$ cat src/rtl/rvga_types.sv
// Shared types for the rvga memory subsystem: word type and arbiter FSM states.
package rvga_types;

    typedef logic [31:0] rvga_word;

    typedef enum logic [1:0] {
        StIdle,
        StIfetch,
        StDaccess
    } rvga_arb_state_e;

endpackage

$ cat src/rtl/rvga_mem_arbiter.sv
// Arbitrates instruction fetches and data accesses onto one shared memory port.
// Requests are granted from idle only, and the captured transaction runs to completion.
module rvga_mem_arbiter
    import rvga_types::*;
#(
    parameter int unsigned DMEM_PRIO = 1
) (
    input  logic     clk_i,
    input  logic     rst_i,

    input  logic     imem_v_i,
    input  rvga_word imem_addr_i,
    output rvga_word imem_data_o,
    output logic     imem_resp_v_o,

    input  logic     dmem_r_v_i,
    input  logic     dmem_w_v_i,
    input  rvga_word dmem_addr_i,
    input  rvga_word dmem_data_i,
    output rvga_word dmem_data_o,
    output logic     dmem_resp_v_o,

    output logic     mem_r_v_o,
    output logic     mem_w_v_o,
    output rvga_word mem_addr_o,
    output rvga_word mem_data_o,
    input  rvga_word mem_data_i,
    input  logic     mem_resp_v_i
);

    rvga_arb_state_e state_q, state_d;
    rvga_word        addr_q;
    rvga_word        data_q;
    logic            wr_q;
    logic            last_data_q;

    logic dmem_req;
    logic prio_data;
    logic grant_data;

    assign dmem_req  = dmem_r_v_i | dmem_w_v_i;
    assign prio_data = (DMEM_PRIO != 0);
    // Under round-robin, data only wins contention if the fetch side was granted last.
    assign grant_data = dmem_req & (~imem_v_i | prio_data | ~last_data_q);

    always_ff @(posedge clk_i or negedge rst_i) begin
        if (!rst_i) begin
            state_q <= StIdle;
        end else begin
            state_q <= state_d;
        end
    end

    always_comb begin
        state_d = state_q;
        unique case (state_q)
            StIdle: begin
                if (grant_data) begin
                    state_d = StDaccess;
                end else if (imem_v_i) begin
                    state_d = StIfetch;
                end
            end
            StIfetch, StDaccess: begin
                if (mem_resp_v_i) begin
                    state_d = StIdle;
                end
            end
            default: state_d = StIdle;
        endcase
    end

    always_comb begin
        mem_r_v_o     = 1'b0;
        mem_w_v_o     = 1'b0;
        imem_resp_v_o = 1'b0;
        dmem_resp_v_o = 1'b0;
        unique case (state_q)
            StIfetch: begin
                mem_r_v_o     = 1'b1;
                // A dropped request is a flush: the port completes but no pulse is sent.
                imem_resp_v_o = mem_resp_v_i & imem_v_i;
            end
            StDaccess: begin
                mem_w_v_o     = wr_q;
                mem_r_v_o     = ~wr_q;
                dmem_resp_v_o = mem_resp_v_i & dmem_req;
            end
            default: ;
        endcase
    end

    // Capture on grant; a simultaneous read+write is treated as a write.
    always_ff @(posedge clk_i or negedge rst_i) begin
        if (!rst_i) begin
            addr_q      <= '0;
            data_q      <= '0;
            wr_q        <= 1'b0;
            last_data_q <= 1'b1;
        end else if (state_q == StIdle) begin
            if (grant_data) begin
                addr_q      <= dmem_addr_i;
                data_q      <= dmem_data_i;
                wr_q        <= dmem_w_v_i;
                last_data_q <= 1'b1;
            end else if (imem_v_i) begin
                addr_q      <= imem_addr_i;
                data_q      <= '0;
                wr_q        <= 1'b0;
                last_data_q <= 1'b0;
            end
        end
    end

    assign mem_addr_o  = addr_q;
    assign mem_data_o  = data_q;
    assign imem_data_o = mem_data_i;
    assign dmem_data_o = mem_data_i;

endmodule

$ cat config.mk
export PLATFORM = asap7
export DESIGN_NAME = rvga_mem_arbiter
export DESIGN_NICKNAME = d
export VERILOG_FILES = /design/src/rtl/rvga_types.sv /design/src/rtl/rvga_mem_arbiter.sv
export SDC_FILE = /design/constraint.sdc
export NUM_CORES = 1
export LEC_CHECK = 0
export BUFFER_PORTS_ARGS = -buffer_cell BUFx3_ASAP7_75t_R
export CAP_MARGIN = 20
export CORE_MARGIN = 1
export CORE_UTILIZATION = 42
export CORNER = WC
export CTS_BUF_LIST = BUFx2_ASAP7_75t_R
export CTS_CLUSTER_SIZE = 20
export DETAILED_ROUTE_END_ITERATION = 8
export PLACE_DENSITY = 0.8
export SYNTH_ARGS = -nofsm -noshare
export SYNTH_HDL_FRONTEND = slang
export SYNTH_SLANG_ARGS = --single-unit
$ cat constraint.sdc
# times in ps, capacitances in fF
create_clock -name clk_i -period 355 [get_ports clk_i]
set_clock_uncertainty 15 [all_clocks]
set_input_delay 106.5 -clock clk_i [delete_from_list [all_inputs] [get_ports clk_i]]
set_output_delay 106.5 -clock clk_i [all_outputs]
set_load 0.5 [all_outputs]
==> results of run 1 <==
==> stage by stage <==
step	area, µm²	hold slack, ps
floorplan	59.5	63.3
global placement	68.2	84.1
detailed placement	68.2	84.7
CTS	74.0	16.0
global route	75.1	9.08
finish	75.1	20.2
==> power groups by stage <==
stage          Clock (W)  Combinational, W  Sequential [W]
6_report       0.0000862          0.000554        0.000323
5_1_grt        0.0000938          0.000581        0.000327
4_1_cts        0.0000876          0.000535        0.000324
3_5_place_dp           0          0.000439        0.000329
3_3_place_gp           0          0.000433        0.000328
2_1_floorplan          0          0.000345        0.000326
==> critical path, cell delays in order (launching register included) <==
cell and delay (ps):
DFFASRHQNx1 114, INVx2 28, AND3x1 40, AO21x1 27, BUFx3 26
==> final cells by class <==
class	count	area, µm²
inverter	68	3.00
multi-input combinational	176	17.4
sequential	67	25.4
clock inverter	3	0.175
fill	652	55.4
tap	84	2.45
timing repair buffer	255	22.7
tie	67	2.93
clock buffer	13	0.948
==> per-layer routing <==
layer  wire length, µm  global-route usage
M2                 448               0.185
M3                 617               0.169
M6                   5             0.00491
M4                 196              0.0422
M7                   0                   0
M5                  89              0.0420
==> timing repair <==
action                                  CTS  global route
setup buffers                            44            14
hold endpoints to repair                  6             0
endpoints found under the setup margin  124           134
cloned                                    5             0
pin swaps                                 1             0
hold buffers                              1             0
gates resized for setup                  18             4
==> sequential cells by signal (all words and copies together), names as in the netlist <==
signal	flops
mem_addr_o	32
mem_data_o	32
state_q	2
wr_q	1
==> final timing paths <==
check                           startpoint             end  slack (ps)  cells past startpoint
max                             state_q[1]       mem_r_v_o         -96                      4
min                        dmem_data_i[11]  mem_data_o[11]          20                      2
min reg2reg                 mem_data_o[31]  mem_data_o[31]          84                      2
max in group asynchronous            rst_i   mem_addr_o[0]         183                      3
max reg2reg                     state_q[0]  mem_data_o[12]         -53                      6
min in group asynchronous            rst_i  mem_data_o[18]          25                      2
==> layout by cell type, fill, tap and decap left out, types with 4 or more instances in the layout <==
cell,n
OA21x2,65
DFFASRHQNx1,67
BUFx6f,14
BUFx3,173
INVx2,5
AO21x1,34
AND3x1,4
TIEHIx1,67
AO32x1,33
OR3x1,32
INVx1,66
BUFx2,77
==> kinds of logic after synthesis <==
group | Yosys count | share of synthesized area
AO/OA/AOI/OAI | 132 | 0.240
buffers and inverters | 197 | 0.236
flip-flops | 67 | 0.453
other | 1 | 0.000780
AND/OR/NAND/NOR | 44 | 0.0704
==> impl_metrics.ini, run 1 <==
[global_routing]
grt_use_total = 0.0893
grt_max_degree = 34
grt_pass1_wl_um = 2080
overflow = 0
grt_pass1_vias = 4493

[power_and_ir_drop]
p_int_w = 0.000668
p_seq_frac = 0.336
p_per_area_nw_per_um2 = 12800
clock_power_share = 0.090
leakage_nw = 782
pwr-share-comb = 0.575
p_sw_w = 0.000295
report.power.total_w = 0.000963
irDropWorstVdd_uv = 4200
sw_frac_of_total = 0.306

[placement]
gp_congestion = 0.558
pre_cts_slack_ps = -18.6
dp.cells = 653
io_buffers = 169
hpwlAfterDp_um = 984

[route]
routed_wl_um = 1360
ant_nets = 0
drc = 0
drtIter0Drc = 68
wl_per_cell_um = 1.85
vias_per_cell = 6.41
dr.pass1.iters = 3
num_vias = 4699

[logic_synthesis]
yosysTopAreaCellShare = 0.453
synthCells = 441
synth_top_area_cell = DFFASRHQNx1
synth_area_um2 = 56.1
synthArstFlopShare = 1.00
synth_area_leaders = DFFASRHQNx1 45%, BUFx2 13%, OA21x2 12%
ys.flop_type = DFFASRHQNx1
synth.distinct_cells = 19
yosysSeqAreaShare = 0.453
synth-warning-count = 1
yosysMostFrequentCell = BUFx2
synth-seq-cells = 67
yosys-top-cells-count = 99 x BUFx2, 68 x INVx1, 67 x DFFASRHQNx1
avgSynthCellArea_um2 = 0.127

[final_layout]
antenna_cells = 0
nNetsFinal = 778
final_util = 0.575
stdcell_count = 733
drive_gt1_frac = 0.527
syn_to_final_growth_pct = 33.8

[sta]
setup_slack_ps = -96.2
slew-limit-headroom = 0.543
post-route-period-util = 1.27
hold_viol = 0
tns_ps = -3647
worst_pin_slew_ps = 146
drv_slew = 0
period_needed_ps = 451
max_freq_mhz = 2220
rsz0062_at_grt = true
setup_viol = 133

[run_status]
violations = setup timing
status = finished, violations left

[worst_setup_path]
path_max_fanout = 4
critPathKind = reg -> out
start_kind = flip-flop
crit_required_ps = 234
cp.arrival_ps = 330
worst_setup_path_end_kind = primary output

[clock_network]
cts.clk_slew.worst_paths_ps = 49
cts_tree = built
clockBufferDepth = 2
cts_made_buffers = 9
cts.sinks = 67
cts_root_buffer = BUFx2
clk-insertion-delay-late_ps = 93
htree_num_levels = 3

[floorplanning]
row_count = 42
coreArea_um2 = 130
fp.dieW_um = 13.6
fp.dieH_um = 13.6
io_pins = 266
start_util = 0.430
fp.dieArea_um2 = 184

[flow_run]
maxCapViolCount = 0

[worst_hold_path]
hp-class = in -> reg
No activity file was read; power rests on OpenSTA's default activity.
==> run 2: changes to the inputs <==
--- a/config.mk
+++ b/config.mk
@@ -8,12 +8,13 @@
 export BUFFER_PORTS_ARGS = -buffer_cell BUFx3_ASAP7_75t_R
 export CAP_MARGIN = 20
 export CORE_MARGIN = 1
-export CORE_UTILIZATION = 42
+export CORE_UTILIZATION = 40
 export CORNER = WC
 export CTS_BUF_LIST = BUFx2_ASAP7_75t_R
+export CTS_CLUSTER_DIAMETER = 15
 export CTS_CLUSTER_SIZE = 20
 export DETAILED_ROUTE_END_ITERATION = 8
-export PLACE_DENSITY = 0.8
+export PLACE_DENSITY = 0.77
 export SYNTH_ARGS = -nofsm -noshare
 export SYNTH_HDL_FRONTEND = slang
 export SYNTH_SLANG_ARGS = --single-unit
==> impl_metrics.ini, run 2 (synthesis results as in run 1) <==
[run_status]
status = finished, violations left
violations = setup timing

[sta]
drv_slew = 0
setup_viol = 87
max_freq_mhz = 2220
slew-limit-headroom = 0.534
worst_pin_slew_ps = 149
rsz0062_at_grt = true
post-route-period-util = 1.27
hold_viol = 0
hold_ws_ps = 18.9
setup_slack_ps = -95.1
period_needed_ps = 450

[route]
drc = 0
wl_per_cell_um = 1.78
drtIter0Drc = 127
num_vias = 4551
dr.pass1.iters = 5
ant_nets = 0
routed_wl_um = 1280
vias_per_cell = 6.31

[worst_hold_path]
hp-class = in -> async

[global_routing]
grt_use_total = 0.0807
busiest_layer = M2
grt_pass1_wl_um = 2010
gr-usage-m4 = 0.0423
grt_max_degree = 35
use_m2 = 0.169
grt_pass1_vias = 4292
overflow = 0
use_m3 = 0.149

[clock_network]
cts.clk_slew.worst_paths_ps = 50
clockBufferDepth = 2
cts_tree = built
clk-insertion-delay-late_ps = 94
htree_num_levels = 3
cts.sinks = 67
cts_made_buffers = 9
cts_root_buffer = BUFx2

[placement]
io_buffers = 169
dp.cells = 653
gp_congestion = 0.558
hpwlAfterDp_um = 976
postPlaceCellArea_um2 = 68.1

[worst_setup_path]
crit_required_ps = 234
critPathKind = reg -> out
slowest_delay_ps = 117
path_max_fanout = 4
start_kind = flip-flop
worst_setup_path_end_kind = primary output
cp_cell_sequence = INVx2 > AND3x1 > AO21x1 > BUFx3
slowest_stage = DFFASRHQNx1
cp.arrival_ps = 329

[floorplanning]
fp.dieW_um = 13.8
start_util = 0.410
row_count = 43
coreArea_um2 = 137
fp.dieArea_um2 = 192
fp.dieH_um = 13.8
io_pins = 266

[final_layout]
antenna_cells = 0
final_common_cell = BUFx3
postLayoutCellArea_um2 = 73.1
drive_gt1_frac = 0.515
syn_to_final_growth_pct = 30.4
stdcell_count = 721
final_cell_mix = 171 x BUFx3, 73 x BUFx2, 67 x INVx1, 67 x DFFASRHQNx1, 67 x TIEHIx1
nNetsFinal = 765

[power_and_ir_drop]
p_per_area_nw_per_um2 = 12500
report.power.total_w = 0.000914
irDropWorstVdd_uv = 4190
leakage_nw = 744

[flow_run]
maxCapViolCount = 0
## run 2: routing by layer
metal,wire length [µm],up-vias
M1,-,1679
M2,448,2343
M3,575,340
M4,167,168
M5,87,21
M6,3,0
M7,0,-
## run 2: cell type report
type                       count  area (µm²)
fill                         689        63.5
sequential                    67        25.4
timing repair buffer         242        20.8
multi-input combinational    176        17.4
inverter                      68        2.99
tie                           67        2.93
tap                           86        2.51
clock buffer                  12       0.875
clock inverter                 3       0.190
## run 2: worst paths after layout
| check | from | end | slack [ps] | depth (start not counted) |
|---|---|---|---|---|
| hold reg to reg | mem_data_o[6] | mem_data_o[6] | 83 | 2 |
| setup / recovery | state_q[1] | mem_r_v_o | -95 | 4 |
| max in group asynchronous | rst_i | mem_addr_o[0] | 195 | 3 |
| setup reg to reg | state_q[0] | mem_data_o[15] | -10 | 4 |
| min in group clk_i | dmem_data_i[10] | mem_data_o[10] | 20 | 2 |
| hold / removal | rst_i | mem_data_o[2] | 19 | 2 |
## run 2: timing repair
action | CTS | global route
setup endpoints to repair | 100 | 104
hold buffers | 1 | 0
setup buffers | 33 | 19
endpoints found under the hold margin | 18 | 0
resized for setup | 5 | 2
pin swaps | 1 | 0
gates cloned | 0 | 0
## run 2: metrics by stage
| stage | setup slack (ps) | util | TNS [ps] |
|---|---|---|---|
| global route | -116 | 0.535 | -2306 |
| CTS | -97.9 | 0.525 | -1012 |
| floorplan | -34.7 | - | -1665 |
| finish | -95.1 | 0.535 | -831 |
| detailed placement | -21.8 | 0.498 | -829 |
| global placement | -14.1 | 0.498 | -660 |
## run 2: where the power goes
group	switching, W	internal [W]
logic	0.000200	0.000306
registers	0.0000241	0.000298
clock network	0.0000573	0.0000283
## run 2: worst max-delay path, delay by kind of cell, from the launching register on
| family | cells | cell delay, ps |
|---|---|---|
| flip-flops | 1 | 117 |
| buffers and inverters | 2 | 52 |
| AND/OR/NAND/NOR | 1 | 40 |
| AO/OA/AOI/OAI | 1 | 25 |
==> run 3: changes to the inputs <==
--- a/config.mk
+++ b/config.mk
@@ -14,6 +14,7 @@
 export CTS_CLUSTER_DIAMETER = 15
 export CTS_CLUSTER_SIZE = 20
 export DETAILED_ROUTE_END_ITERATION = 8
+export MAX_ROUTING_LAYER = M5
 export PLACE_DENSITY = 0.77
 export SYNTH_ARGS = -nofsm -noshare
 export SYNTH_HDL_FRONTEND = slang
==> impl_metrics.ini, run 3 (synthesis results as in run 1) <==
[run_status]
status = finished, violations left
violations = setup timing

[sta]
setup_viol = 131
post-route-period-util = 1.27
worst_pin_slew_ps = 155
drv_slew = 0
hold_viol = 0
max_freq_mhz = 2220
setup_slack_ps = -95.3
slew-limit-headroom = 0.516
period_needed_ps = 450
rsz0062_at_grt = true

[power_and_ir_drop]
leakage_nw = 785
irDropWorstVdd_uv = 3670
p_per_area_nw_per_um2 = 12800

[route]
m4RoutedLength_um = 157
wirelength_m2_um = 482
vias_per_cell = 6.16
ant_nets = 0
drtIter0Drc = 122
num_vias = 4581
routed-wl-m3_um = 624
wl_per_cell_um = 1.82
dr.pass1.iters = 3
drc = 0
routed_wl_um = 1350

[worst_setup_path]
slowest_delay_ps = 117
slowest_stage = DFFASRHQNx1
cp.arrival_ps = 329
startpoint = state_q[1]
reg2reg_slack_ps = -68
worst_setup_path_end_kind = primary output
r2r_end = mem_data_o[22]
crit_required_ps = 234
ff2ff_path_depth = 7
cp_cell_sequence = INVx2 > AND3x1 > AO21x1 > BUFx3
r2r-start = state_q[0]
critPathKind = reg -> out
start_kind = flip-flop
path_max_fanout = 4

[global_routing]
overflow = 0
grt_pass1_vias = 4494
grt_max_degree = 34
grt_pass1_wl_um = 2110
grt_use_total = 0.111

[placement]
pre_cts_slack_ps = -23.2
gp_congestion = 0.604
hpwlAfterDp_um = 1010
io_buffers = 169

[final_layout]
drive_gt1_frac = 0.533
fillCellCount = 677
syn_to_final_growth_pct = 34.6
final_util = 0.553
antenna_cells = 0
final_common_cell = BUFx3
final_cell_mix = 173 x BUFx3, 87 x BUFx2, 67 x DFFASRHQNx1, 67 x TIEHIx1, 66 x INVx1
nNetsFinal = 788

[worst_hold_path]
holdPathEnd = mem_data_o[5]
min_from = dmem_data_i[5]
hp-class = in -> reg
worstHoldPathCells = 2

[clock_network]
clockBufferDepth = 2
cts.sinks = 67
clk-insertion-delay-late_ps = 93
cts_made_buffers = 9
cts_tree = built
cts_root_buffer = BUFx2
cts.clk_slew.worst_paths_ps = 50
htree_num_levels = 3

[floorplanning]
fp.dieW_um = 13.8
start_util = 0.410
fp.dieH_um = 13.8
row_count = 43
coreArea_um2 = 137
io_pins = 266
fp.dieArea_um2 = 192

[flow_run]
maxCapViolCount = 0
## run 3: what timing repair did
| action | 4_1_cts | 5_1_grt |
|---|---|---|
| setup buffers | 48 | 22 |
| endpoints found under the hold margin | 15 | 0 |
| hold buffers | 1 | 0 |
| endpoints found under the setup margin | 126 | 133 |
| gates cloned | 4 | 0 |
| pin swaps | 2 | 1 |
| resized for setup | 21 | 2 |
## run 3: final cells by class
class,instances,area (µm²),area share
Clock inverter,3,0.190,0.00251
Inverter,68,3.00,0.0398
Tie cell,67,2.93,0.0388
Timing Repair Buffer,265,23.2,0.307
Multi-Input combinational cell,176,17.4,0.230
Tap cell,86,2.51,0.0332
Clock buffer,12,0.875,0.0116
Sequential cell,67,25.4,0.336
## run 3: worst max path at each step
| stage | end | cells after the start |
|---|---|---|
| floorplan | mem_data_o[10] | 7 |
| global placement | mem_data_o[19] | 5 |
| detailed placement | mem_data_o[2] | 5 |
| CTS | mem_r_v_o | 4 |
| global route | mem_r_v_o | 4 |
| finish | mem_r_v_o | 4 |
## run 3: where the power goes
| part | total (W) | internal (W) | switching, W |
|---|---|---|---|
| sequential | 0.000323 | 0.000298 | 0.0000249 |
| combinational | 0.000558 | 0.000343 | 0.000214 |
| clock | 0.0000850 | 0.0000283 | 0.0000567 |
## run 3: per-stage QoR
stage | hold slack (ps) | cell area (µm²) | cells | total power [W] | TNS (ps)
3_3_place_gp | 84.0 | 68.2 | 654 | 0.000760 | -700
4_1_cts | 15.3 | 73.9 | 722 | 0.000941 | -3210
5_1_grt | 6.41 | 75.5 | 744 | 0.00101 | -6621
3_5_place_dp | 84.7 | 68.2 | 654 | 0.000767 | -842
6_report | 20.0 | 75.5 | 744 | 0.000966 | -4762
2_1_floorplan | 63.3 | 59.5 | 507 | 0.000671 | -1665
## run 3: layer usage
metal	vias to the layer above	GRT usage	share of wire
M1	1725	-	-
M2	2314	0.182	0.36
M3	352	0.163	0.46
M4	190	0.0373	0.12
M5	0	0.0381	0.065
M6	0	-	0
M7	-	-	0
## run 3: worst max-delay path: cells and delay by family, from the launching register on
family                 cells  cell delay, ps
AOI/OAI and AO/OA          1              25
buffers and inverters      2              53
and+or+nand+nor            1              40
DFF                        1             117
